Note: the PDK is modified. The flow below ran on ASAP7 with modified .lib files, in which the cells' delays, pin capacitances and power were randomly rescaled. The results are therefore not those of the original ASAP7. The other PDK files (.lef, .gds, wire RC) are unchanged.

$ cat src/rtl/f2c_if.sv
// Opcode/entry-state types and the ring/core/response handshake bundle for the
// fabric-to-core responder buffer.
package f2c_pkg;
  typedef enum logic [1:0] {
    OP_RD       = 2'd0,
    OP_WR       = 2'd1,
    OP_WR_BCAST = 2'd2,
    OP_RD_RSP   = 2'd3
  } t_opcode;

  typedef enum logic [2:0] {
    ST_FREE    = 3'd0,
    ST_RD_PEND = 3'd1,
    ST_WR_PEND = 3'd2,
    ST_RD_WAIT = 3'd3,
    ST_RD_RDY  = 3'd4,
    ST_DONE    = 3'd5
  } t_state;
endpackage

interface f2c_if;
  import f2c_pkg::*;

  logic          RingReqInValidQ501H;
  logic [9:0]    RingReqInRequestorQ501H;
  t_opcode       RingReqInOpcodeQ501H;
  logic [31:0]   RingReqInAddressQ501H;
  logic [31:0]   RingReqInDataQ501H;
  logic          F2C_ReqAcceptQ501H;
  logic          F2C_FullQ501H;

  logic          F2C_CoreReqValidQ502H;
  t_opcode       F2C_CoreReqOpcodeQ502H;
  logic [31:0]   F2C_CoreReqAddressQ502H;
  logic [31:0]   F2C_CoreReqDataQ502H;
  logic          F2C_CoreReqReadyQ502H;
  logic [31:0]   F2C_CoreRdDataQ503H;

  logic          F2C_RspValidQ502H;
  logic [9:0]    F2C_RspRequestorQ502H;
  t_opcode       F2C_RspOpcodeQ502H;
  logic [31:0]   F2C_RspAddressQ502H;
  logic [31:0]   F2C_RspDataQ502H;
  logic          SelRingRspOutQ502H;

  modport slave (
    input  RingReqInValidQ501H, RingReqInRequestorQ501H, RingReqInOpcodeQ501H,
           RingReqInAddressQ501H, RingReqInDataQ501H,
           F2C_CoreReqReadyQ502H, F2C_CoreRdDataQ503H, SelRingRspOutQ502H,
    output F2C_ReqAcceptQ501H, F2C_FullQ501H,
           F2C_CoreReqValidQ502H, F2C_CoreReqOpcodeQ502H, F2C_CoreReqAddressQ502H,
           F2C_CoreReqDataQ502H,
           F2C_RspValidQ502H, F2C_RspRequestorQ502H, F2C_RspOpcodeQ502H,
           F2C_RspAddressQ502H, F2C_RspDataQ502H
  );

  modport master (
    output RingReqInValidQ501H, RingReqInRequestorQ501H, RingReqInOpcodeQ501H,
           RingReqInAddressQ501H, RingReqInDataQ501H,
           F2C_CoreReqReadyQ502H, F2C_CoreRdDataQ503H, SelRingRspOutQ502H,
    input  F2C_ReqAcceptQ501H, F2C_FullQ501H,
           F2C_CoreReqValidQ502H, F2C_CoreReqOpcodeQ502H, F2C_CoreReqAddressQ502H,
           F2C_CoreReqDataQ502H,
           F2C_RspValidQ502H, F2C_RspRequestorQ502H, F2C_RspOpcodeQ502H,
           F2C_RspAddressQ502H, F2C_RspDataQ502H
  );
endinterface

$ cat src/rtl/f2c.sv
// Fabric-to-core responder buffer: captures ring requests for this core, issues
// them in order to core memory and returns read data to the ring as RD_RSP.
module f2c_entry
  import f2c_pkg::*;
(
  input  logic        i_clk,
  input  logic        i_rst_n,
  input  logic        i_alloc,
  input  logic [9:0]  i_req,
  input  t_opcode     i_op,
  input  logic [31:0] i_addr,
  input  logic [31:0] i_data,
  input  logic        i_issue,
  input  logic        i_cap,
  input  logic [31:0] i_cap_data,
  input  logic        i_retire,
  output t_state      o_state,
  output logic [9:0]  o_req,
  output t_opcode     o_op,
  output logic [31:0] o_addr,
  output logic [31:0] o_data
);
  t_state      r_state;
  logic [9:0]  r_req;
  t_opcode     r_op;
  logic [31:0] r_addr;
  logic [31:0] r_data;

  // Events are exclusive per entry: alloc targets a FREE slot, the others
  // each require a distinct non-FREE state.
  always_ff @(posedge i_clk or negedge i_rst_n) begin
    if (!i_rst_n) begin
      r_state <= ST_FREE;
      r_req   <= '0;
      r_op    <= OP_RD;
      r_addr  <= '0;
      r_data  <= '0;
    end else if (i_alloc) begin
      r_req   <= i_req;
      r_op    <= i_op;
      r_addr  <= i_addr;
      r_data  <= i_data;
      r_state <= (i_op == OP_RD) ? ST_RD_PEND : ST_WR_PEND;
    end else if (i_issue && r_state == ST_RD_PEND) begin
      r_state <= ST_RD_WAIT;
    end else if (i_issue && r_state == ST_WR_PEND) begin
      r_state <= ST_DONE;
    end else if (i_cap && r_state == ST_RD_WAIT) begin
      r_data  <= i_cap_data;
      r_state <= ST_RD_RDY;
    end else if (i_retire && (r_state == ST_DONE || r_state == ST_RD_RDY)) begin
      r_state <= ST_FREE;
    end
  end

  assign o_state = r_state;
  assign o_req   = r_req;
  assign o_op    = r_op;
  assign o_addr  = r_addr;
  assign o_data  = r_data;
endmodule

module f2c
  import f2c_pkg::*;
#(
  parameter int F2C_ENTRIES = 4,
  parameter int F2C_PTR_W   = 2
) (
  input  logic       QClk,
  input  logic       RstQnnnH,
  input  logic [7:0] CoreID,
  f2c_if.slave       bus
);
  localparam int CNT_W = F2C_PTR_W + 1;

  logic [F2C_PTR_W-1:0] r_alloc_ptr, r_iss_ptr, r_ret_ptr, r_rd_idx;
  logic [CNT_W-1:0]     r_cnt;
  logic                 r_rd_pend;

  t_state      w_state [F2C_ENTRIES];
  logic [9:0]  w_req   [F2C_ENTRIES];
  t_opcode     w_op    [F2C_ENTRIES];
  logic [31:0] w_addr  [F2C_ENTRIES];
  logic [31:0] w_data  [F2C_ENTRIES];

  logic w_hit, w_full, w_acc, w_iss_vld, w_iss_fire, w_rsp_vld, w_ret;

  // Broadcast writes are taken regardless of target; RD_RSP never matches.
  always_comb begin
    w_hit = 1'b0;
    if (bus.RingReqInValidQ501H) begin
      unique case (bus.RingReqInOpcodeQ501H)
        OP_RD, OP_WR: w_hit = (bus.RingReqInAddressQ501H[31:24] == CoreID);
        OP_WR_BCAST:  w_hit = 1'b1;
        default:      w_hit = 1'b0;
      endcase
    end
  end

  assign w_full     = (r_cnt == CNT_W'(F2C_ENTRIES));
  assign w_acc      = w_hit && !w_full && RstQnnnH;
  assign w_iss_vld  = (w_state[r_iss_ptr] == ST_RD_PEND) || (w_state[r_iss_ptr] == ST_WR_PEND);
  assign w_iss_fire = w_iss_vld && bus.F2C_CoreReqReadyQ502H;
  assign w_rsp_vld  = (w_state[r_ret_ptr] == ST_RD_RDY);
  assign w_ret      = (w_state[r_ret_ptr] == ST_DONE) || (w_rsp_vld && bus.SelRingRspOutQ502H);

  for (genvar i = 0; i < F2C_ENTRIES; i++) begin : g_ent
    f2c_entry u_ent (
      .i_clk      (QClk),
      .i_rst_n    (RstQnnnH),
      .i_alloc    (w_acc && r_alloc_ptr == F2C_PTR_W'(i)),
      .i_req      (bus.RingReqInRequestorQ501H),
      .i_op       (bus.RingReqInOpcodeQ501H),
      .i_addr     (bus.RingReqInAddressQ501H),
      .i_data     (bus.RingReqInDataQ501H),
      .i_issue    (w_iss_fire && r_iss_ptr == F2C_PTR_W'(i)),
      .i_cap      (r_rd_pend && r_rd_idx == F2C_PTR_W'(i)),
      .i_cap_data (bus.F2C_CoreRdDataQ503H),
      .i_retire   (w_ret && r_ret_ptr == F2C_PTR_W'(i)),
      .o_state    (w_state[i]),
      .o_req      (w_req[i]),
      .o_op       (w_op[i]),
      .o_addr     (w_addr[i]),
      .o_data     (w_data[i])
    );
  end

  always_ff @(posedge QClk or negedge RstQnnnH) begin
    if (!RstQnnnH) begin
      r_alloc_ptr <= '0;
      r_iss_ptr   <= '0;
      r_ret_ptr   <= '0;
      r_rd_idx    <= '0;
      r_rd_pend   <= 1'b0;
      r_cnt       <= '0;
    end else begin
      if (w_acc)      r_alloc_ptr <= r_alloc_ptr + F2C_PTR_W'(1);
      if (w_iss_fire) r_iss_ptr   <= r_iss_ptr + F2C_PTR_W'(1);
      if (w_ret)      r_ret_ptr   <= r_ret_ptr + F2C_PTR_W'(1);
      // Read data lands exactly one cycle after the RD handshake.
      r_rd_pend <= w_iss_fire && (w_state[r_iss_ptr] == ST_RD_PEND);
      if (w_iss_fire && w_state[r_iss_ptr] == ST_RD_PEND) r_rd_idx <= r_iss_ptr;
      unique case ({w_acc, w_ret})
        2'b10:   r_cnt <= r_cnt + CNT_W'(1);
        2'b01:   r_cnt <= r_cnt - CNT_W'(1);
        default: r_cnt <= r_cnt;
      endcase
    end
  end

  assign bus.F2C_ReqAcceptQ501H      = w_acc;
  assign bus.F2C_FullQ501H           = w_full;
  assign bus.F2C_CoreReqValidQ502H   = w_iss_vld;
  assign bus.F2C_CoreReqOpcodeQ502H  = (w_op[r_iss_ptr] == OP_RD) ? OP_RD : OP_WR;
  assign bus.F2C_CoreReqAddressQ502H = w_addr[r_iss_ptr];
  assign bus.F2C_CoreReqDataQ502H    = w_data[r_iss_ptr];
  assign bus.F2C_RspValidQ502H       = w_rsp_vld;
  assign bus.F2C_RspRequestorQ502H   = w_req[r_ret_ptr];
  assign bus.F2C_RspOpcodeQ502H      = OP_RD_RSP;
  assign bus.F2C_RspAddressQ502H     = w_addr[r_ret_ptr];
  assign bus.F2C_RspDataQ502H        = w_data[r_ret_ptr];

  ap_rd_cap: assert property (@(posedge QClk) disable iff (!RstQnnnH)
    r_rd_pend |-> (w_state[r_rd_idx] == ST_RD_WAIT));
  ap_no_rsp_op: assert property (@(posedge QClk) disable iff (!RstQnnnH)
    (w_state[r_ret_ptr] != ST_FREE) |-> (w_op[r_ret_ptr] != OP_RD_RSP));
endmodule

$ cat src/flat_wrapper.sv
// flat-port wrapper written by rule: the top's interface ports become plain ports
module f2c_flat import f2c_pkg::*;
#(
  parameter int F2C_ENTRIES = 4,
  parameter int F2C_PTR_W   = 2
)
  (QClk, RstQnnnH, CoreID, bus_RingReqInValidQ501H, bus_RingReqInRequestorQ501H, bus_RingReqInOpcodeQ501H, bus_RingReqInAddressQ501H, bus_RingReqInDataQ501H, bus_F2C_CoreReqReadyQ502H, bus_F2C_CoreRdDataQ503H, bus_SelRingRspOutQ502H, bus_F2C_ReqAcceptQ501H, bus_F2C_FullQ501H, bus_F2C_CoreReqValidQ502H, bus_F2C_CoreReqOpcodeQ502H, bus_F2C_CoreReqAddressQ502H, bus_F2C_CoreReqDataQ502H, bus_F2C_RspValidQ502H, bus_F2C_RspRequestorQ502H, bus_F2C_RspOpcodeQ502H, bus_F2C_RspAddressQ502H, bus_F2C_RspDataQ502H);
  f2c_if bus_i ();
  input  logic QClk;
  input  logic RstQnnnH;
  input  logic [7:0] CoreID;
  input wire logic [$bits(bus_i.RingReqInValidQ501H)-1:0] bus_RingReqInValidQ501H;
  input wire logic [$bits(bus_i.RingReqInRequestorQ501H)-1:0] bus_RingReqInRequestorQ501H;
  input wire logic [$bits(bus_i.RingReqInOpcodeQ501H)-1:0] bus_RingReqInOpcodeQ501H;
  input wire logic [$bits(bus_i.RingReqInAddressQ501H)-1:0] bus_RingReqInAddressQ501H;
  input wire logic [$bits(bus_i.RingReqInDataQ501H)-1:0] bus_RingReqInDataQ501H;
  input wire logic [$bits(bus_i.F2C_CoreReqReadyQ502H)-1:0] bus_F2C_CoreReqReadyQ502H;
  input wire logic [$bits(bus_i.F2C_CoreRdDataQ503H)-1:0] bus_F2C_CoreRdDataQ503H;
  input wire logic [$bits(bus_i.SelRingRspOutQ502H)-1:0] bus_SelRingRspOutQ502H;
  output wire logic [$bits(bus_i.F2C_ReqAcceptQ501H)-1:0] bus_F2C_ReqAcceptQ501H;
  output wire logic [$bits(bus_i.F2C_FullQ501H)-1:0] bus_F2C_FullQ501H;
  output wire logic [$bits(bus_i.F2C_CoreReqValidQ502H)-1:0] bus_F2C_CoreReqValidQ502H;
  output wire logic [$bits(bus_i.F2C_CoreReqOpcodeQ502H)-1:0] bus_F2C_CoreReqOpcodeQ502H;
  output wire logic [$bits(bus_i.F2C_CoreReqAddressQ502H)-1:0] bus_F2C_CoreReqAddressQ502H;
  output wire logic [$bits(bus_i.F2C_CoreReqDataQ502H)-1:0] bus_F2C_CoreReqDataQ502H;
  output wire logic [$bits(bus_i.F2C_RspValidQ502H)-1:0] bus_F2C_RspValidQ502H;
  output wire logic [$bits(bus_i.F2C_RspRequestorQ502H)-1:0] bus_F2C_RspRequestorQ502H;
  output wire logic [$bits(bus_i.F2C_RspOpcodeQ502H)-1:0] bus_F2C_RspOpcodeQ502H;
  output wire logic [$bits(bus_i.F2C_RspAddressQ502H)-1:0] bus_F2C_RspAddressQ502H;
  output wire logic [$bits(bus_i.F2C_RspDataQ502H)-1:0] bus_F2C_RspDataQ502H;
  assign bus_i.RingReqInValidQ501H = bus_RingReqInValidQ501H;
  assign bus_i.RingReqInRequestorQ501H = bus_RingReqInRequestorQ501H;
  assign bus_i.RingReqInOpcodeQ501H = bus_RingReqInOpcodeQ501H;
  assign bus_i.RingReqInAddressQ501H = bus_RingReqInAddressQ501H;
  assign bus_i.RingReqInDataQ501H = bus_RingReqInDataQ501H;
  assign bus_i.F2C_CoreReqReadyQ502H = bus_F2C_CoreReqReadyQ502H;
  assign bus_i.F2C_CoreRdDataQ503H = bus_F2C_CoreRdDataQ503H;
  assign bus_i.SelRingRspOutQ502H = bus_SelRingRspOutQ502H;
  assign bus_F2C_ReqAcceptQ501H = bus_i.F2C_ReqAcceptQ501H;
  assign bus_F2C_FullQ501H = bus_i.F2C_FullQ501H;
  assign bus_F2C_CoreReqValidQ502H = bus_i.F2C_CoreReqValidQ502H;
  assign bus_F2C_CoreReqOpcodeQ502H = bus_i.F2C_CoreReqOpcodeQ502H;
  assign bus_F2C_CoreReqAddressQ502H = bus_i.F2C_CoreReqAddressQ502H;
  assign bus_F2C_CoreReqDataQ502H = bus_i.F2C_CoreReqDataQ502H;
  assign bus_F2C_RspValidQ502H = bus_i.F2C_RspValidQ502H;
  assign bus_F2C_RspRequestorQ502H = bus_i.F2C_RspRequestorQ502H;
  assign bus_F2C_RspOpcodeQ502H = bus_i.F2C_RspOpcodeQ502H;
  assign bus_F2C_RspAddressQ502H = bus_i.F2C_RspAddressQ502H;
  assign bus_F2C_RspDataQ502H = bus_i.F2C_RspDataQ502H;
  f2c #(.F2C_ENTRIES(F2C_ENTRIES), .F2C_PTR_W(F2C_PTR_W)) u_core (.QClk(QClk), .RstQnnnH(RstQnnnH), .CoreID(CoreID), .bus(bus_i));
endmodule
$ cat config.mk
export PLATFORM = asap7
export DESIGN_NAME = f2c_flat
export DESIGN_NICKNAME = d
export VERILOG_FILES = /design/src/rtl/f2c_if.sv /design/src/rtl/f2c.sv /design/src/flat_wrapper.sv
export SDC_FILE = /design/constraint.sdc
export NUM_CORES = 1
export LEC_CHECK = 0
export ABC_AREA = 1
export BUFFER_PORTS_ARGS = -buffer_cell BUFx2_ASAP7_75t_R
export CORE_MARGIN = 1
export CORE_UTILIZATION = 60
export CORNER = TC
export CTS_CLUSTER_SIZE = 16
export DETAILED_ROUTE_END_ITERATION = 7
export MAX_ROUTING_LAYER = M5
export PLACE_DENSITY_LB_ADDON = 0.2
export SYNTH_ARGS = -nofsm -noshare
export SYNTH_HDL_FRONTEND = slang
export SYNTH_SLANG_ARGS = --single-unit
export TC_NLDM_LIB_FILES = /design/modified/asap7sc7p5t_AO_RVT_TT_nldm_211120.lib /design/modified/asap7sc7p5t_INVBUF_RVT_TT_nldm_220122.lib /design/modified/asap7sc7p5t_OA_RVT_TT_nldm_211120.lib /design/modified/asap7sc7p5t_SIMPLE_RVT_TT_nldm_211120.lib /design/modified/asap7sc7p5t_SEQ_RVT_TT_nldm_220123.lib
export TNS_END_PERCENT = 50
$ cat constraint.sdc
# times in ps, capacitances in fF
create_clock -name QClk -period 530 [get_ports QClk]
set_input_delay 26.5 -clock QClk [delete_from_list [all_inputs] [get_ports QClk]]
set_output_delay 26.5 -clock QClk [all_outputs]
set_load 0.5 [all_outputs]
$ cat asap7_excerpts/config.mk
# Some lines of asap7/config.mk
# A value set with ?= is a default, which the design's own settings replace.
export DONT_USE_CELLS          = *x1p*_ASAP7* *xp*_ASAP7*
export DONT_USE_CELLS          += SDF* ICG*
export PLACE_DENSITY ?= 0.60
export MIN_ROUTING_LAYER       ?= M2
export MIN_CLK_ROUTING_LAYER   ?= M4
export MAX_ROUTING_LAYER       ?= M7
$ cat asap7_excerpts/tech.lef
# Some lines of asap7/lef/asap7_tech_1x_201209.lef
LAYER M2
  TYPE ROUTING ;
  DIRECTION HORIZONTAL ;
  WIDTH 0.018 ;
  PITCH 0.045 0.036 ;
END M2
LAYER M3
  TYPE ROUTING ;
  DIRECTION VERTICAL ;
  PITCH 0.036 ;
  WIDTH 0.018 ;
END M3
LAYER M4
  TYPE ROUTING ;
  DIRECTION HORIZONTAL ;
  PITCH 0.048 ;
  WIDTH 0.024 ;
END M4
LAYER M5
  TYPE ROUTING ;
  DIRECTION VERTICAL ;
  PITCH 0.048 ;
  WIDTH 0.024 ;
END M5
LAYER M6
  TYPE ROUTING ;
  DIRECTION HORIZONTAL ;
  PITCH 0.064 ;
  WIDTH 0.032 ;
END M6
LAYER M7
  TYPE ROUTING ;
  DIRECTION VERTICAL ;
  PITCH 0.064 ;
  WIDTH 0.032 ;
  TYPE ROUTING ;
  DIRECTION VERTICAL ;
END M7
# Some lines of asap7/lef/asap7sc7p5t_28_R_1x_220121a.lef
SITE asap7sc7p5t
  CLASS CORE ;
  SIZE 0.054 BY 0.270 ;
END asap7sc7p5t
$ cat asap7_excerpts/setRC.tcl
# Some lines of asap7/setRC.tcl
# Resistance in kohm and capacitance in fF, per um of wire. Final timing uses extracted values instead.
set_layer_rc -layer M2 -resistance 4.62311E-02 -capacitance 1.84542E-01
set_layer_rc -layer M3 -resistance 3.63251E-02 -capacitance 1.53955E-01
set_layer_rc -layer M4 -resistance 2.03083E-02 -capacitance 1.89434E-01
set_layer_rc -layer M5 -resistance 1.93005E-02 -capacitance 1.71593E-01
set_layer_rc -layer M6 -resistance 1.18619E-02 -capacitance 1.76146E-01
set_layer_rc -layer M7 -resistance 1.25311E-02 -capacitance 1.47030E-01
set_wire_rc -signal -resistance 3.23151E-02 -capacitance 1.73323E-01
set_wire_rc -clock -resistance 5.13971E-02 -capacitance 1.44549E-01
$ cat asap7_excerpts/modified/cells.lib
/* modified .lib: these are not the original PDK's values */
/* Excerpt of the modified library that the flow read. It holds, for a selection of cell families,
   the type with the most instances after synthesis (run 1). It also covers part of the worst setup
   path after layout (run 1). Some of that path's arcs have their delay table, with only the index
   points near the path's slews and loads. Where several tables fit an arc's edges, the slowest sets
   its delay; tables that set no delay on this path are left out. The other tables are samples, cut
   to their first index points. All files have the units and conditions of the first. Other cells,
   attributes and tables are omitted. */
/* /design/modified/asap7sc7p5t_AO_RVT_TT_nldm_211120.lib (modified) */
library (asap7sc7p5t_AO_RVT_TT_nldm_211120) {
  delay_model : table_lookup;
  capacitive_load_unit (1,ff);
  leakage_power_unit : "1pW";
  time_unit : "1ps";
  voltage_unit : "1V";
  nom_voltage : 0.7;
  lu_table_template (delay_template_7x7_x1) {
    variable_1 : input_net_transition;
    variable_2 : total_output_net_capacitance;
  }
  cell (AO21x1_ASAP7_75t_R) {
    area : 0.08748;
    leakage_power () {
      value : 293.626;
    }
    pin (Y) {
      direction : output;
      function : "(A1 * A2) + (B)";
    }
    pin (A1) {
      direction : input;
      capacitance : 0.45038;
    }
    pin (A2) {
      direction : input;
      capacitance : 0.461716;
    }
    pin (B) {
      direction : input;
      capacitance : 0.462297;
    }
  }
  cell (AO221x1_ASAP7_75t_R) {
    area : 0.1458;
    pin (Y) {
      direction : output;
      function : "(A1 * A2) + (B1 * B2) + (C)";
      timing () {
        related_pin : "C";
        timing_sense : positive_unate;
        timing_type : combinational;
        when : "(A1 * !A2 * B1 * !B2)";
        cell_fall (delay_template_7x7_x1) {
          index_1 ("10, 20");
          index_2 ("0.72, 1.44, 2.88");
          values ( \
            "36.995, 41.3496, 48.554", \
            "39.9682, 44.3427, 51.536" \
          );
        }
      }
    }
    pin (A1) {
      direction : input;
      capacitance : 0.382247;
    }
    pin (A2) {
      direction : input;
      capacitance : 0.354461;
    }
    pin (B1) {
      direction : input;
      capacitance : 0.419447;
    }
    pin (B2) {
      direction : input;
      capacitance : 0.392813;
    }
    pin (C) {
      direction : input;
      capacitance : 0.390143;
    }
  }
}
/* /design/modified/asap7sc7p5t_INVBUF_RVT_TT_nldm_220122.lib (modified) */
library (asap7sc7p5t_INVBUF_RVT_TT_nldm_211120) {
  lu_table_template (delay_template_7x7_x1) {
    variable_1 : input_net_transition;
    variable_2 : total_output_net_capacitance;
  }
  power_lut_template (power_template_7x7_x1) {
    variable_1 : input_transition_time;
    variable_2 : total_output_net_capacitance;
  }
  cell (BUFx2_ASAP7_75t_R) {
    area : 0.0729;
    leakage_power () {
      value : 257.845;
    }
    pin (Y) {
      direction : output;
      function : "A";
      internal_power () {
        related_pin : "A";
        rise_power (power_template_7x7_x1) {
          index_1 ("5, 10, 20");
          index_2 ("1.44, 2.88");
          values ( \
            "0.139034, 0.145683", \
            "0.136118, 0.142215", \
            "0.130049, 0.133941" \
          );
        }
      }
    }
    pin (A) {
      direction : input;
      capacitance : 0.480851;
    }
  }
  cell (BUFx3_ASAP7_75t_R) {
    area : 0.08748;
    pin (Y) {
      direction : output;
      function : "A";
      timing () {
        related_pin : "A";
        timing_sense : positive_unate;
        timing_type : combinational;
        cell_rise (delay_template_7x7_x1) {
          index_1 ("40, 80");
          index_2 ("1.44, 2.88");
          values ( \
            "34.084, 37.3318", \
            "43.4688, 46.8933" \
          );
        }
        cell_fall (delay_template_7x7_x1) {
          index_1 ("20, 40, 80");
          index_2 ("1.44, 2.88");
          values ( \
            "29.2899, 32.2344", \
            "37.544, 40.6416", \
            "48.9467, 52.2791" \
          );
        }
      }
    }
    pin (A) {
      direction : input;
      capacitance : 0.566631;
    }
  }
  cell (INVx1_ASAP7_75t_R) {
    area : 0.04374;
    leakage_power () {
      value : 105.899;
    }
    pin (Y) {
      direction : output;
      function : "!A";
      timing () {
        related_pin : "A";
        timing_sense : negative_unate;
        timing_type : combinational;
        cell_rise (delay_template_7x7_x1) {
          index_1 ("5, 10");
          index_2 ("0.72, 1.44, 2.88");
          values ( \
            "9.60094, 13.6793, 21.6499", \
            "12.0921, 16.1461, 24.0649" \
          );
        }
      }
    }
    pin (A) {
      direction : input;
      capacitance : 0.564134;
    }
  }
}
/* /design/modified/asap7sc7p5t_OA_RVT_TT_nldm_211120.lib (modified) */
library (asap7sc7p5t_OA_RVT_TT_nldm_211120) {
  lu_table_template (delay_template_7x7_x1) {
    variable_1 : input_net_transition;
    variable_2 : total_output_net_capacitance;
  }
  cell (OAI22x1_ASAP7_75t_R) {
    area : 0.1458;
    leakage_power () {
      value : 230.487;
    }
    pin (Y) {
      direction : output;
      function : "(!A1 * !A2) + (!B1 * !B2)";
      timing () {
        related_pin : "A1";
        timing_sense : negative_unate;
        timing_type : combinational;
        cell_rise (delay_template_7x7_x1) {
          index_1 ("5, 10");
          index_2 ("0.72, 1.44");
          values ( \
            "18.0672, 23.2393", \
            "20.2468, 25.4343" \
          );
        }
      }
    }
    pin (A1) {
      direction : input;
      capacitance : 0.824108;
    }
    pin (A2) {
      direction : input;
      capacitance : 0.930314;
    }
    pin (B1) {
      direction : input;
      capacitance : 0.753636;
    }
    pin (B2) {
      direction : input;
      capacitance : 0.863778;
    }
  }
}
/* /design/modified/asap7sc7p5t_SIMPLE_RVT_TT_nldm_211120.lib (modified) */
library (asap7sc7p5t_SIMPLE_RVT_TT_nldm_211120) {
  lu_table_template (delay_template_7x7_x1) {
    variable_1 : input_net_transition;
    variable_2 : total_output_net_capacitance;
  }
  power_lut_template (power_template_7x7_x1) {
    variable_1 : input_transition_time;
    variable_2 : total_output_net_capacitance;
  }
  cell (AND2x2_ASAP7_75t_R) {
    area : 0.08748;
    leakage_power () {
      value : 176.747;
    }
    pin (Y) {
      direction : output;
      function : "(A * B)";
      timing () {
        related_pin : "A";
        timing_sense : positive_unate;
        timing_type : combinational;
        cell_rise (delay_template_7x7_x1) {
          index_1 ("5, 10, 20");
          index_2 ("1.44, 2.88");
          values ( \
            "31.0021, 36.7189", \
            "32.9346, 38.6342", \
            "36.6178, 42.3075" \
          );
        }
      }
    }
    pin (A) {
      direction : input;
      capacitance : 0.343161;
    }
    pin (B) {
      direction : input;
      capacitance : 0.373689;
    }
  }
  cell (NAND2x1_ASAP7_75t_R) {
    area : 0.08748;
    leakage_power () {
      value : 126.817;
    }
    pin (Y) {
      direction : output;
      function : "(!A) + (!B)";
      timing () {
        related_pin : "A";
        timing_sense : negative_unate;
        timing_type : combinational;
        cell_rise (delay_template_7x7_x1) {
          index_1 ("5, 10");
          index_2 ("0.72, 1.44");
          values ( \
            "14.1129, 18.1442", \
            "16.4458, 20.6094" \
          );
        }
      }
      internal_power () {
        related_pin : "B";
        rise_power (power_template_7x7_x1) {
          index_1 ("5, 10, 20");
          index_2 ("0.72, 1.44");
          values ( \
            "0.178383, 0.185479", \
            "0.171366, 0.176925", \
            "0.164423, 0.168653" \
          );
        }
      }
    }
    pin (A) {
      direction : input;
      capacitance : 0.752539;
    }
    pin (B) {
      direction : input;
      capacitance : 0.752652;
    }
  }
  cell (NOR2x1_ASAP7_75t_R) {
    area : 0.08748;
    leakage_power () {
      value : 98.4754;
    }
    pin (Y) {
      direction : output;
      function : "(!A * !B)";
    }
    pin (A) {
      direction : input;
      capacitance : 0.941278;
    }
    pin (B) {
      direction : input;
      capacitance : 0.956149;
    }
  }
  cell (NOR2x2_ASAP7_75t_R) {
    area : 0.1458;
    pin (Y) {
      direction : output;
      function : "(!A * !B)";
      timing () {
        related_pin : "A";
        timing_sense : negative_unate;
        timing_type : combinational;
        cell_fall (delay_template_7x7_x1) {
          index_1 ("10, 20, 40, 80");
          index_2 ("2.88, 5.76");
          values ( \
            "22.3272, 30.6629", \
            "28.417, 36.7891", \
            "37.9048, 48.4293", \
            "50.6252, 65.2829" \
          );
        }
      }
    }
    pin (A) {
      direction : input;
      capacitance : 1.81494;
    }
    pin (B) {
      direction : input;
      capacitance : 1.92778;
    }
  }
  cell (OR3x1_ASAP7_75t_R) {
    area : 0.08748;
    leakage_power () {
      value : 119.532;
    }
    pin (Y) {
      direction : output;
      function : "(A) + (B) + (C)";
      timing () {
        related_pin : "A";
        timing_sense : positive_unate;
        timing_type : combinational;
        cell_rise (delay_template_7x7_x1) {
          index_1 ("5, 10, 20");
          index_2 ("0.72, 1.44, 2.88");
          values ( \
            "15.3004, 18.8197, 25.5078", \
            "17.2275, 20.7401, 27.4388", \
            "20.5337, 24.0549, 30.7609" \
          );
        }
      }
    }
    pin (A) {
      direction : input;
      capacitance : 0.414056;
    }
    pin (B) {
      direction : input;
      capacitance : 0.387143;
    }
    pin (C) {
      direction : input;
      capacitance : 0.387344;
    }
  }
  cell (TIEHIx1_ASAP7_75t_R) {
    area : 0.04374;
    leakage_power () {
      value : 1.59584;
    }
    pin (H) {
      direction : output;
      function : "1";
    }
  }
  cell (XOR2x2_ASAP7_75t_R) {
    area : 0.16038;
    leakage_power () {
      value : 466.625;
    }
    pin (Y) {
      direction : output;
      function : "(A * !B) + (!A * B)";
      timing () {
        related_pin : "A";
        timing_sense : positive_unate;
        timing_type : combinational;
        when : "!B";
        cell_rise (delay_template_7x7_x1) {
          index_1 ("5, 10, 20");
          index_2 ("1.44, 2.88, 5.76");
          values ( \
            "37.6276, 44.0091, 54.9459", \
            "39.5981, 45.9752, 56.9118", \
            "43.2518, 49.5991, 60.4976" \
          );
        }
      }
    }
    pin (A) {
      direction : input;
      capacitance : 0.865587;
    }
    pin (B) {
      direction : input;
      capacitance : 0.913709;
    }
  }
}
/* /design/modified/asap7sc7p5t_SEQ_RVT_TT_nldm_220123.lib (modified) */
library (asap7sc7p5t_SEQ_RVT_TT_nldm_220123) {
  lu_table_template (delay_template_7x7) {
    variable_1 : input_net_transition;
    variable_2 : total_output_net_capacitance;
  }
  power_lut_template (passive_power_template_7x1) {
    variable_1 : input_transition_time;
  }
  cell (DFFASRHQNx1_ASAP7_75t_R) {
    area : 0.37908;
    leakage_power () {
      value : 600.194;
    }
    pin (QN) {
      direction : output;
      function : "IQN";
      timing () {
        related_pin : "CLK";
        timing_sense : non_unate;
        timing_type : rising_edge;
        cell_rise (delay_template_7x7) {
          index_1 ("5, 10, 20");
          index_2 ("1.44, 2.88");
          values ( \
            "83.0147, 95.5524", \
            "85.5475, 98.0937", \
            "90.5054, 103.038" \
          );
        }
      }
    }
    pin (CLK) {
      direction : input;
      capacitance : 0.370319;
      internal_power () {
        when : "(!D * !RESETN * !SETN * !QN)";
        rise_power (passive_power_template_7x1) {
          index_1 ("5, 10");
          values ( \
            "0.250993, 0.248262" \
          );
        }
      }
    }
    pin (D) {
      direction : input;
      capacitance : 0.449343;
    }
    pin (RESETN) {
      direction : input;
      capacitance : 0.591832;
    }
    pin (SETN) {
      direction : input;
      capacitance : 0.86356;
    }
    ff (IQN,IQNN) {
      clear : "!SETN";
      clocked_on : "CLK";
      next_state : "!D";
      preset : "!RESETN";
    }
  }
}
Results with the modified .lib:
# ---- After elaboration in Yosys (flattened, before gate mapping)
# Cells that the tools add are included.
dict set report word_totals {
  out_inout_bits 146
  ff_bits 328
  word_cells 214
  input_bits 121
}
dict set report classes {
  muxes 65
  n_eq_ne 50
  bitwise 2
  reduce_logical 64
  n_lt_le_gt_ge 2
  add_sub_neg 5
}
# op count
set op_table {}
lappend op_table {{$mux W32} 24}
lappend op_table {{$bmux W32 S2} 4}
lappend op_table {{$mux W3} 24}
lappend op_table {{$logic_and A1 B1 Y1} 37}
lappend op_table {{$eq A3 B3 Y1 const B} 11}
lappend op_table {{$eq A3 B2 Y1 const B} 9}
lappend op_table {{$bmux W10 S2} 1}
lappend op_table {{$eq A2 B2 Y1 const B} 10}
lappend op_table {{$mux W10} 2}
lappend op_table {{$reduce_bool A5 Y1} 4}
lappend op_table {{$ne A2 B2 Y1 const B} 8}
lappend op_table {{$eq A3 B1 Y1 const B} 5}
lappend op_table {{$bmux W3 S2} 2}
lappend op_table {{$eq A2 B1 Y1 const B} 6}
lappend op_table {{$logic_not A2 Y1} 6}
lappend op_table {{$reduce_and A3 Y1} 4}
lappend op_table {{$reduce_bool A2 Y1} 5}
lappend op_table {{$eq A8 B8 Y1} 1}
lappend op_table {{$add A2 B1 Y2 const B} 3}
lappend op_table {{$ge A3 B3 Y1 const B} 2}
lappend op_table {{$logic_or A1 B1 Y1} 6}
lappend op_table {{$mux W2} 3}
lappend op_table {{$not A2 Y3} 2}
lappend op_table {{$pmux W3 S2} 1}
lappend op_table {{other kinds (7)} 8}

# ---- Longest topological paths before layout
# Gate-level depths: netlist (run 1).
dict set report depth {
  ltp_word 14
  ltp_mapped 12
  ltp_nobuf 11
}

# ---- Modules after synthesis
# A second synthesis (run 1) with hierarchy kept.
dict set report hier_totals {
  hier_cells 2373
  area_unflattened_um2 306.778
}
# module area_each_um2 instances cells_each
set modules_own_cells {}
lappend modules_own_cells {f2c_entry 58.028 4 426}
lappend modules_own_cells {f2c 74.664 1 669}

# ---- Worst setup path after synthesis (run 1)
# Ideal clock, no wire load.
dict set report synth_timing {
  kind {register to register}
  start {register u_core.r_cnt[0]}
  end {register u_core.g_ent[3].u_ent.r_data[25]}
  path_stages_with_launch 11
  arrival_time_ps 413.0
  slack_ps 80.8
  required_time_ps 493.8
  setup_time_ps 36.2
  cell_sequence {DFFASRHQNx1 > NAND2x2 > INVx2 > AO221x1 > AOI21x1 > NAND2x2 > INVx2 > BUFx6f > BUFx3 > AOI21x1 > NAND2x2}
}
dict set report synth_between {
  elab_chain_cells 7
}
# element line_no
set synth_lines {}
lappend synth_lines {{start: declaration} f2c.sv:77} ;# logic [CNT_W-1:0] r_cnt;
lappend synth_lines {{start signal: assignment} f2c.sv:144} ;# 2'b10: r_cnt <= r_cnt + CNT_W'(1);
lappend synth_lines {{start signal: assignment} f2c.sv:145} ;# 2'b01: r_cnt <= r_cnt - CNT_W'(1);
lappend synth_lines {{start signal: assignment} f2c.sv:146} ;# default: r_cnt <= r_cnt;
lappend synth_lines {{$eq A3 B3 Y1 *} f2c.sv:100} ;# assign w_full = (r_cnt == CNT_W'(F2C_ENTRIES));
lappend synth_lines {{$logic_not A1 Y1 *} f2c.sv:101} ;# assign w_acc = w_hit && !w_full && RstQnnnH;
lappend synth_lines {{$logic_and A1 B1 Y1 * (2 in a row)} f2c.sv:101}
lappend synth_lines {{$logic_and A1 B1 Y1 *} f2c.sv:111} ;# .i_alloc (w_acc && r_alloc_ptr == F2C_PTR_W'(i)),
lappend synth_lines {{$ne A2 B2 Y1 (no line) or $reduce_bool A2 Y1 (tied branches)} n/a}
lappend synth_lines {{$reduce_and A3 Y1 (no line)} n/a}
lappend synth_lines {{end signal: assignment} f2c.sv:42} ;# r_data <= i_data;
lappend synth_lines {{end signal: assignment} f2c.sv:49} ;# r_data <= i_cap_data;
lappend synth_lines {{end: declaration} f2c.sv:27} ;# logic [31:0] r_data;
# Mark *: on every way between the ends. The rest lies on a longest branch, timed or not.
# A chain may end at the register's enable or synchronous reset.

# ---- Final worst setup path (run 1)
dict set report layout_timing {
  start {register u_core.r_iss_ptr[0]}
  end {output bus_F2C_CoreReqAddressQ502H[25]}
}
dict set report layout_between {
  elab_chain_cells 4
}
# element line_no
set layout_lines {}
lappend layout_lines {{start: declaration} f2c.sv:76} ;# logic [F2C_PTR_W-1:0] r_alloc_ptr, r_iss_ptr, r_ret_ptr, r_rd_idx;
lappend layout_lines {{start signal: assignment} f2c.sv:138} ;# if (w_iss_fire) r_iss_ptr <= r_iss_ptr + F2C_PTR_W'(1);
lappend layout_lines {{$not A2 Y3 (not written as such)} f2c.sv:155} ;# assign bus.F2C_CoreReqAddressQ502H = w_addr[r_iss_ptr];
lappend layout_lines {{$bmux W32 S2} f2c.sv:155}
lappend layout_lines {{$mux W32 (not written as such) (2 in a row)} f2c.sv:155}
lappend layout_lines {{end: declaration} flat_wrapper.sv:24} ;# output wire logic [$bits(bus_i.F2C_CoreReqAddressQ502H)-1:0] bus_F2C_CoreReqAddressQ502H;
# No other way between the ends. The select of a mux whose other input is x is not followed.

# ---- The excerpt's cells in the synthesized netlist (run 1)
# lib_cell count area_um2
set synth_cell_usage {}
lappend synth_cell_usage {INVx1 359 15.703}
lappend synth_cell_usage {DFFASRHQNx1 328 124.338}
lappend synth_cell_usage {BUFx2 293 21.360}
lappend synth_cell_usage {NAND2x1 202 17.671}
lappend synth_cell_usage {AO21x1 182 15.921}
lappend synth_cell_usage {AO221x1 139 20.266}
lappend synth_cell_usage {OR3x1 138 12.072}
lappend synth_cell_usage {NOR2x1 123 10.760}
lappend synth_cell_usage {AND2x2 109 9.535}
lappend synth_cell_usage {BUFx3 20 1.750}
lappend synth_cell_usage {OAI22x1 10 1.458}
lappend synth_cell_usage {XOR2x2 3 0.481}
lappend synth_cell_usage {TIEHIx1 1 0.044}
lappend synth_cell_usage {{types not in the excerpt (21)} 489 66.354}
lappend synth_cell_usage {{all cells} 2396 317.713}

# ---- Worst setup path after layout (run 1), arc by arc
# With extracted wires. A load is pins plus wire; the timer also models wire resistance, so a delay can differ from the table's value at that load.
dict set report layout_launch {
  kind {register to output}
  launch_clk_at_ps 130.1
}
# lib_cell arc edges input_wire_delay_ps input_transition_ps fanout output_load_fF arc_delay_ps
set layout_path_arcs {}
lappend layout_path_arcs {DFFASRHQNx1 {CLK -> QN} {rise -> rise} 0.0 19.9 2 2.43 99.0}
lappend layout_path_arcs {BUFx3 {A -> Y} {rise -> rise} 0.1 52.4 2 2.28 38.8}
lappend layout_path_arcs {BUFx6f {A -> Y} {rise -> rise} 0.3 16.8 5 7.01 28.6}
lappend layout_path_arcs {NOR2x2 {A -> Y} {rise -> fall} 1.8 21.1 3 4.45 33.3}
lappend layout_path_arcs {BUFx12f {A -> Y} {fall -> fall} 0.7 40.1 39 29.00 39.0}
lappend layout_path_arcs {AO22x2 {B1 -> Y} {fall -> fall} 22.7 77.6 1 0.57 53.6}
lappend layout_path_arcs {AO221x1 {C -> Y} {fall -> fall} 0.1 12.9 1 1.54 42.6}
lappend layout_path_arcs {BUFx3 {A -> Y} {fall -> fall} 0.3 22.4 1 0.70 28.7}
dict set report layout_capture {
  arrival_time_ps 519.9
  required_time_ps 503.5
  slack_ps -16.4
}

Results with the modified .lib:
==> metrics.txt, run 1 <==
unrepaired setup endpoints after global routing true; total power consumption of the routed design between 4000 and 5000 uW; overflow left after global routing 0; hold depth 7; initial core utilization roughly three fifths; worst hold path endpoint u_core.g_ent[3].u_ent.o_data[1]; synthesized area per cell approximately 0.13 um^2; number of sinks on the clock net around 330; y dimension of the die ~25 um; violations in the final reports max-slew violations, negative setup slack; R2R Path End u_core.g_ent[0].u_ent.o_data[9]; P_int roughly 2800 uW; pre-CTS worst setup slack approximately 35 ps; Std-Cell Rows 84; clock latency reported for the late side of the worst-skew pair roughly 130 ps; register clock-pin slew on the reported worst setup and hold paths ~20 ps; async set-or-reset flop fraction in the synthesized netlist between 90% and 100%; number of warnings printed during yosys synthesis 1; GR Util M3 a little over a third; data arrival time of the critical path between 500 and 600 ps; first drt pass iteration count 5; layer with the highest usage after global routing M2; routing usage on M2 between 30% and 40%; share of post-route cells with drive strength above 1 a little under a third; maximum net fanout on the critical path 39; wire length of the first global-routing pass 13100 um; violation count after the first detailed-routing iteration between 700 and 800; type of origin of the critical path flip-flop; core outline area roughly 520 um^2; type of destination of the critical path primary output; global-route usage over all layers between 20% and 30%; source of the worst hold timing path bus_F2C_CoreRdDataQ503H[1]; residual antenna-violating net count after detailed routing 0; run status finished with violations; clock buffer depth 3; P&R area growth vs syn 22.1%; global placer's final weighted congestion ~0.65; distinct cell type count of the synthesized netlist 34; H-tree depth 1; Sw Ratio roughly 36%; type of the worst min-delay path input pin to flip-flop; Synth Flop Type DFFASRHQNx1; Final Worst Setup Slack -16.4 ps; final number of setup-violating endpoints 50; Cell Pwr Density 11400 mW/mm^2; critical path data required time roughly 500 ps; portion of total power attributed to the clock network between 10% and 20%; Detail Placement HPWL approximately 5200 um; startpoint-to-endpoint class of the critical path flip-flop to primary output; CTS tree done; GR Layer Usage M4 3.75%; Area after DPL 339 um^2; Worst VDD drop approximately 4.9 mV; cts bufs inserted 24; filler cell count about 2.5k; hold_ws approximately 1.9 ps; non-filler instance count after layout roughly 3.4k; FF-to-FF path depth 11; total DRC errors in the routed layout 0; Final Hold Vio Count 0; Synth Cell Area approximately 320 um^2; vias after detailed routing approximately 27k; master cell of the clock root buffer BUFx8; sum of routed wire length over all layers a little under 9000 um; die outline width between 20 and 30 um; Min Clock Period, post-route ~550 ps; worst flop-to-flop path startpoint u_core.r_cnt[0]; total inserted antenna cells 0; count of pins on the block boundary around 270; vias in the first global route approximately 25k; slew of the pin with the lowest slew margin 325 ps; number of pins exceeding their max-slew limit in the final report 19; top library cells by usage in the layout, fill and taps aside BUFx2 (739), INVx1 (350), TIEHIx1 (330), DFFASRHQNx1 (328), NAND2x1 (200); max-cap violation count 0; reg-to-reg slack, setup approximately 14 ps; number of placed cells counting well taps slightly below 3k; post-route design area 388 um^2; slew margin rel. -1.59%; final worst clock skew ~13 ps; commonest non-fill, non-tap cell in the layout BUFx2; largest net degree at the start of global routing around 120; die area around 630 um^2; routed vias/inst around 7.7; leakage dissipation between 0.5 and 0.6 uW; DR WL/cell approximately 2.5 um; ratio of final minimum period to clock period 103%; Buffers on Ports between 200 and 300; Cells after Synth between 2k and 2.5k; NetSw roughly 1600 uW; synthesized flop and latch total between 300 and 400; achievable clock frequency 1.83 GHz; net count reported at finish ~3.4k; proportion of power drawn by flip-flops and latches between 30% and 40%; Combinational Power Share approximately 58%; register area share after synthesis between 30% and 40%
-- final cells by class --
class | count | area [um^2] | area share, %
Clock buffer | 25 | 7.58 | 1.95
Sequential cell | 328 | 124 | 32.0
Timing Repair Buffer | 853 | 67.7 | 17.4
Clock inverter | 1 | 0.117 | 0.0301
Tap cell | 168 | 4.90 | 1.26
Tie cell | 331 | 14.5 | 3.73
Multi-Input combinational cell | 1374 | 153 | 39.3
Inverter | 365 | 16.4 | 4.22
-- Yosys cell counts (12+ instances only) --
library cell,instances,area [um^2]
INVx1,359,15.7
DFFASRHQNx1,328,124
BUFx2,293,21.4
NAND2x1,202,17.7
AO21x1,182,15.9
AOI21x1,161,18.8
AO221x1,139,20.3
OR3x1,138,12.1
AO22x1,128,16.8
NOR2x1,123,10.8
AOI211x1,116,20.3
AND2x2,109,9.54
BUFx3,20,1.75
NAND2x2,15,2.19
OR2x2,14,1.22
NAND3x1,12,1.92
-- how the worst max path moves through the flow --
| stage | start | to | slack, ps | cells after the start |
|---|---|---|---|---|
| after floorplan | u_core.r_cnt[0] | u_core.g_ent[3].u_ent.o_data[25] | 81 | 10 |
| after global placement | u_core.r_cnt[0] | u_core.g_ent[2].u_ent.o_req[0] | 43 | 9 |
| after CTS | u_core.r_iss_ptr[0] | bus_F2C_CoreReqValidQ502H | -14 | 8 |
| after global routing | u_core.r_iss_ptr[0] | bus_F2C_CoreReqDataQ502H[30] | -20 | 7 |
| final | u_core.r_iss_ptr[0] | bus_F2C_CoreReqAddressQ502H[25] | -16 | 7 |
| after detailed placement | u_core.r_cnt[0] | u_core.g_ent[3].u_ent.o_data[29] | 35 | 9 |
-- power by group through the flow --
stage               logic (uW)  registers (uW)  clock network, uW
detailed placement        2290            1390                  0
global route              2670            1390                495
global placement          2260            1390                  0
CTS                       2450            1370                474
finish                    2570            1380                479
floorplan                 1970            1360                  0
-- per-stage QoR --
stage | utilization [%] | TNS (ps)
floorplan | - | 0
global placement | 65.1 | 0
detailed placement | 65.1 | 0
CTS | 73.8 | -27.8
global route | 74.5 | -574
finish | 74.5 | -224
-- worst max-delay path, stage by stage, from the launching register on --
cell and delay [ps]:
DFFASRHQNx1 99, BUFx3 39, BUFx6f 29, NOR2x2 33, BUFx12f 39, AO22x2 54
AO221x1 43, BUFx3 29
-- layer usage --
layer  wire, um  vias up
M1            -     9377
M2         2570    14300
M3         4410     2661
M4         1490      307
M5          282        0
M6            0        0
M7            0        -
-- what timing repair did --
action | CTS | global route
hold endpoints to repair | 640 | 2
setup buffers | 10 | 23
hold buffers | 483 | 1
gates cloned | 2 | 4
resized for setup | 47 | 38
endpoints found under the setup margin | 140 | 184
pin swaps | 1 | 8
-- sequential cells by signal, indices dropped and copies added, names as in the netlist, 2 cells and up --
register / cells
u_core.r_ret_ptr: 2
u_core.r_alloc_ptr: 2
u_core.r_rd_idx: 2
u_core.g_ent.u_ent.o_addr: 128
u_core.r_cnt: 3
u_core.r_iss_ptr: 2
u_core.g_ent.u_ent.o_req: 40
u_core.g_ent.u_ent.o_state: 12
u_core.g_ent.u_ent.o_op: 8
u_core.g_ent.u_ent.o_data: 128
-- logic make-up (layout without fill, tap and decap cells) --
group / Yosys count / in the layout / share of synthesized area (%)
AND/OR/NAND/NOR: 622 / 622 / 17.7
buffers and inverters: 692 / 1244 / 13.0
XOR/XNOR: 4 / 4 / 0.207
other: 2 / 331 / 0.0275
AO/OA/AOI/OAI: 748 / 748 / 30.0
flip-flops: 328 / 328 / 39.1
No activity file was read; power rests on OpenSTA's default activity.
==> run 2: changes to the inputs <==
--- a/config.mk
+++ b/config.mk
@@ -8,7 +8,7 @@
 export ABC_AREA = 1
 export BUFFER_PORTS_ARGS = -buffer_cell BUFx2_ASAP7_75t_R
 export CORE_MARGIN = 1
-export CORE_UTILIZATION = 60
+export CORE_UTILIZATION = 30
 export CORNER = TC
 export CTS_CLUSTER_SIZE = 16
 export DETAILED_ROUTE_END_ITERATION = 7
Results with the modified .lib:
==> run 2 against run 1 <==
  * The flow finishes with violations (negative setup slack)
  * Highest routed layer unchanged
  * Sequential power barely moved
  * Clock power rose by 4%
  * Largest cell class unchanged
  * Clock-buffer cell count rose by 4
  * Die area rose by 91%
  * Sequential share of layout area fell by 1.2 points
  * Via count rose by 0.30%
  * Combinational power rose by 8.2%
  * Clock skew fell by 1.2 ps
==> metrics.txt, run 2 (synthesis results as in run 1) <==
run status finished with violations; violations in the final reports negative setup slack; global-route usage over all layers between 10% and 20%; total DRC errors in the routed layout 0; Cell Pwr Density 11500 mW/mm^2; commonest non-fill, non-tap cell in the layout BUFx2; register clock-pin slew on the reported worst setup and hold paths ~19 ps; critical path data required time ~500 ps; share of post-route cells with drive strength above 1 34.8%; filler cell count 5306; unrepaired setup endpoints after global routing true; residual antenna-violating net count after detailed routing 0; achievable clock frequency 1.87 GHz; total power consumption of the routed design approximately 4600 uW; vias after detailed routing between 20k and 30k; Worst VDD drop approximately 4.4 mV; CTS tree done; final number of setup-violating endpoints 2; total inserted antenna cells 0; clock latency reported for the late side of the worst-skew pair between 100 and 150 ps; number of pins exceeding their max-slew limit in the final report 0; number of sinks on the clock net roughly 330; die area 0.00119 mm^2; Std-Cell Rows 120; cts bufs inserted 24; routed vias/inst between 7 and 8; slew of the pin with the lowest slew margin 283 ps; type of destination of the critical path primary output; net count reported at finish about 3.5k; startpoint-to-endpoint class of the critical path flip-flop to primary output; largest net degree at the start of global routing between 80 and 90; clock buffer depth 3; leakage dissipation 0.578 uW; max-cap violation count 0; overflow left after global routing 0; violation count after the first detailed-routing iteration between 500 and 600; die outline width ~35 um; slew margin rel. 11.4%; final core occ between 30% and 40%; Buffers on Ports 263; global placer's final weighted congestion slightly above 0.6; data arrival time of the critical path about 500 ps; maximum net fanout on the critical path 10; y dimension of the die 34.5 um; Min Clock Period, post-route between 500 and 600 ps; H-tree depth 1; top library cells by usage in the layout, fill and taps aside BUFx2 (743), INVx1 (349), TIEHIx1 (330), DFFASRHQNx1 (328), NAND2x1 (198); sum of routed wire length over all layers about 10000 um; P&R area growth vs syn 27.0%; Final Hold Vio Count 0; count of pins on the block boundary 267; Final Worst Setup Slack -4.38 ps; wire length of the first global-routing pass around 14000 um; final worst clock skew around 12 ps; Detail Placement HPWL about 6000 um; master cell of the clock root buffer BUFx8; number of placed cells counting well taps around 3k; type of origin of the critical path flip-flop; ratio of final minimum period to clock period 101%; initial core utilization between 30% and 40%; core outline area between 0.001 and 0.0015 mm^2; setup_tns -4.43 ps; DR WL/cell 2.81 um; first drt pass iteration count 4; non-filler instance count after layout between 3k and 4k; vias in the first global route around 24k; type of the worst min-delay path input pin to flip-flop
## run 2: cell count changes in the layout (fill, tap and decap cells not counted), moves of 3 or more
| cell | before | now |
|---|---|---|
| BUFx3 | 66 | 112 |
| AO22x1 | 125 | 93 |
| AO22x2 | 3 | 35 |
| BUFx6f | 32 | 45 |
| BUFx12f | 6 | 18 |
| BUFx2 | 739 | 743 |
| BUFx4 | 1 | 4 |
| BUFx4f | 3 | 6 |
| NOR2x1 | 119 | 116 |
| NOR2x2 | 4 | 7 |
## run 2: stage by stage
step / cell area, um^2 / setup slack [ps] / hold slack [ps]
3_3_place_gp: 343 / 44.2 / 26.4
3_5_place_dp: 343 / 37.9 / 26.8
2_1_floorplan: 332 / 80.8 / -4.61
6_report: 404 / -4.38 / 8.44
5_1_grt: 404 / -19.2 / 2.64
4_1_cts: 394 / -13.9 / 0.0325
## run 2: final cells by class
class	instances	area, um^2	share of cell area (%)
Clock buffer	29	7.86	1.95
Clock inverter	1	0.379	0.0939
Inverter	365	16.5	4.09
Multi-Input combinational cell	1374	153	38.0
Sequential cell	328	124	30.8
Tap cell	301	8.78	2.17
Tie cell	331	14.5	3.59
Timing Repair Buffer	933	77.9	19.3
## run 2: worst max-delay path: stages, from the launching register on
cell         delay [ps]
DFFASRHQNx1         111
INVx3                33
NOR2x2               35
BUFx12f              39
BUFx12f              40
AO22x1               34
AO221x1              43
BUFx3                29
## run 2: power breakdown
part	internal, uW	switching, uW
Sequential	1190	185
Clock	251	246
Combinational	1550	1230
## run 2: what timing repair did
action	in CTS	in global routing
pin swaps	9	33
hold buffers	532	0
cloned	3	20
gates resized for setup	65	171
endpoints found under the hold margin	365	0
setup endpoints to repair	141	161
setup buffers	11	36
## run 2: final timing paths
kind / from / to / slack [ps] / cells past startpoint
worst max-delay path: u_core.r_iss_ptr[0] / bus_F2C_CoreReqDataQ502H[23] / -4 / 7
worst min-delay path: bus_RingReqInAddressQ501H[28] / u_core.g_ent[0].u_ent.o_addr[28] / 8 / 5
worst max register to register: u_core.r_cnt[1] / u_core.g_ent[0].u_ent.o_data[15] / 13 / 10
worst min register to register: u_core.r_cnt[1] / u_core.r_cnt[1] / 92 / 1
max in group asynchronous: RstQnnnH / u_core.g_ent[0].u_ent.o_addr[12] / 82 / 9
min in group asynchronous: RstQnnnH / u_core.g_ent[1].u_ent.o_data[1] / 19 / 6
## run 2: metal layers
metal / vias to the layer above / track usage, % / wire [um]
M3: 1691 / 20.3 / 5160
M4: 233 / 1.87 / 985
M6: 0 / - / 0
M1: 9542 / - / -
M5: 0 / 1.79 / 290
M7: - / - / 0
M2: 15300 / 22.6 / 3870
==> run 3: changes to the inputs <==
--- a/config.mk
+++ b/config.mk
@@ -13,7 +13,7 @@
 export CTS_CLUSTER_SIZE = 16
 export DETAILED_ROUTE_END_ITERATION = 7
 export MAX_ROUTING_LAYER = M5
-export PLACE_DENSITY_LB_ADDON = 0.2
+export PLACE_DENSITY_LB_ADDON = 0.3
 export SYNTH_ARGS = -nofsm -noshare
 export SYNTH_HDL_FRONTEND = slang
 export SYNTH_SLANG_ARGS = --single-unit
Results with the modified .lib:
==> run 3 against run 2 <==
  * The run still ends with negative setup slack unresolved
  * Combinational power is 5% lower
  * Clock skew is 0.97 ps higher
  * Largest power group unchanged
  * Clock-buffer cell count is 1 higher
  * Wire length is 6.7% lower
  * Clock power is 0.8% higher
  * Non-clock buffer count is 7 lower
  * Critical endpoint is now bus_F2C_CoreReqAddressQ502H[26]
==> metrics.txt, run 3 (synthesis results as in run 1) <==
startpoint-to-endpoint class of the critical path flip-flop to primary output; Min Clock Period, post-route between 500 and 600 ps; worst flop-to-flop path startpoint u_core.r_rd_idx[1]; Final Hold Vio Count 0; setup_tns -38.2 ps; FF-to-FF path depth 11; number of sinks on the clock net approximately 330; first drt pass iteration count 4; Area after DPL ~340 um^2; largest net degree at the start of global routing 78; top library cells by usage in the layout, fill and taps aside BUFx2 (782), INVx1 (348), TIEHIx1 (330), DFFASRHQNx1 (328), NAND2x1 (200); slew margin rel. about two fifths; unrepaired setup endpoints after global routing true; R2R Path End u_core.g_ent[1].u_ent.o_data[21]; cts bufs inserted 24; vias in the first global route between 20k and 25k; number of placed cells counting well taps 3030; violations in the final reports negative setup slack; net count reported at finish between 3k and 4k; H-tree depth 1; clock buffer depth 3; post-route design area between 400 and 500 um^2; total DRC errors in the routed layout 0; residual antenna-violating net count after detailed routing 0; sum of routed wire length over all layers a little under 10000 um; die outline width between 30 and 40 um; register clock-pin slew on the reported worst setup and hold paths roughly 18 ps; reg-to-reg slack, setup between 10 and 15 ps; source of the worst hold timing path bus_F2C_CoreRdDataQ503H[6]; commonest non-fill, non-tap cell in the layout BUFx2; Cell Pwr Density about 11000 mW/mm^2; Final Worst Setup Slack -7.79 ps; number of pins exceeding their max-slew limit in the final report 0; overflow left after global routing 0; leakage dissipation ~0.56 uW; share of post-route cells with drive strength above 1 approximately 34%; type of the worst min-delay path input pin to flip-flop; worst hold path endpoint u_core.g_ent[2].u_ent.o_data[6]; non-filler instance count after layout between 3k and 4k; pre-CTS worst setup slack around 6.0 ps; master cell of the clock root buffer BUFx8; type of destination of the critical path primary output; initial core utilization 30.2%; CTS tree done; violation count after the first detailed-routing iteration ~750; die area approximately 0.0012 mm^2; achievable clock frequency between 1.5 and 2 GHz; filler cell count 5262; DR WL/cell between 2 and 3 um; Worst VDD drop approximately 4.2 mV; final number of setup-violating endpoints 13; global-route usage over all layers roughly 12%; maximum net fanout on the critical path 12; data arrival time of the critical path 511 ps; max-cap violation count 0; Detail Placement HPWL roughly 5600 um; Std-Cell Rows 120; global placer's final weighted congestion roughly 0.61; Buffers on Ports 263; P&R area growth vs syn 26.1%; core outline area approximately 0.0011 mm^2; wire length of the first global-routing pass 13900 um; y dimension of the die around 35 um; final worst clock skew ~13 ps; count of pins on the block boundary about 270; total inserted antenna cells 0; clock latency reported for the late side of the worst-skew pair 129 ps; hold depth 7; vias after detailed routing ~26k; routed vias/inst about 7; type of origin of the critical path flip-flop; ratio of final minimum period to clock period 101%; critical path data required time between 500 and 600 ps; slew of the pin with the lowest slew margin 190 ps; run status finished with violations
run 3: cell count changes in the layout (fill, tap and decap cells not counted), moves of 3 or more:
cell,change
AO22x1,+20
AO22x2,-20
BUFx12f,-7
BUFx16f,+4
BUFx2,+39
BUFx3,-20
BUFx4,-3
BUFx6f,-18
INVx5,+5
run 3: cell type report:
cell class                      instances  area (um^2)  share of cell area [%]
Multi-Input combinational cell       1374          153                    38.2
Timing Repair inverter                  1       0.0875                  0.0218
Timing Repair Buffer                  926         75.3                    18.8
Tap cell                              301         8.78                    2.19
Clock buffer                           30         8.18                    2.04
Sequential cell                       328          124                    31.0
Tie cell                              331         14.5                    3.61
Inverter                              365         16.6                    4.14
run 3: what timing repair did:
action / CTS / global route
hold buffers: 542 / 0
setup buffers: 22 / 18
endpoints found under the setup margin: 141 / 225
pin swaps: 9 / 23
endpoints found under the hold margin: 484 / 0
resized for setup: 73 / 76
gates cloned: 8 / 6
run 3: routing by layer:
layer | track usage (%) | vias to the layer above | routed length, um
M1 | - | 9529 | -
M2 | 22.9 | 14900 | 3730
M3 | 19.2 | 1642 | 4730
M4 | 1.52 | 225 | 919
M5 | 1.44 | 0 | 236
M6 | - | 0 | 0
M7 | - | - | 0
run 3: worst max-delay path, stage by stage, from the launching register on:
cell and delay [ps]:
DFFASRHQNx1 92, BUFx3 40, INVx5 17, NOR2x2 31, BUFx6f 46, BUFx12f 35, AO22x2 38, AO221x1 42
BUFx3 28
run 3: worst max path at each step:
stage | start | to | slack (ps) | cells past startpoint
2_1_floorplan | u_core.r_cnt[0] | u_core.g_ent[3].u_ent.o_data[25] | 81 | 10
3_3_place_gp | u_core.r_cnt[1] | u_core.r_cnt[0] | 5 | 8
3_5_place_dp | u_core.r_cnt[1] | u_core.r_cnt[0] | 6 | 8
4_1_cts | u_core.r_iss_ptr[0] | bus_F2C_CoreReqValidQ502H | -10 | 8
5_1_grt | u_core.r_iss_ptr[0] | bus_F2C_CoreReqAddressQ502H[26] | -24 | 8
6_report | u_core.r_iss_ptr[0] | bus_F2C_CoreReqAddressQ502H[26] | -8 | 8
run 3: report_power, final:
| group | internal, uW | switching (uW) | total, uW |
|---|---|---|---|
| Clock | 258 | 242 | 500 |
| Combinational | 1470 | 1170 | 2640 |
| Sequential | 1190 | 183 | 1370 |
| Total | 2920 | 1590 | 4510 |
run 3: through the flow:
stage | power, uW | hold slack, ps | util, %
after floorplan | 3330 | -4.61 | -
final | 4510 | 9.95 | 38.0
after global routing | 4700 | 6.05 | 38.0
after CTS | 4420 | 0.354 | 37.6
after detailed placement | 3720 | 28.6 | 32.6
after global placement | 3720 | 28.5 | 32.6
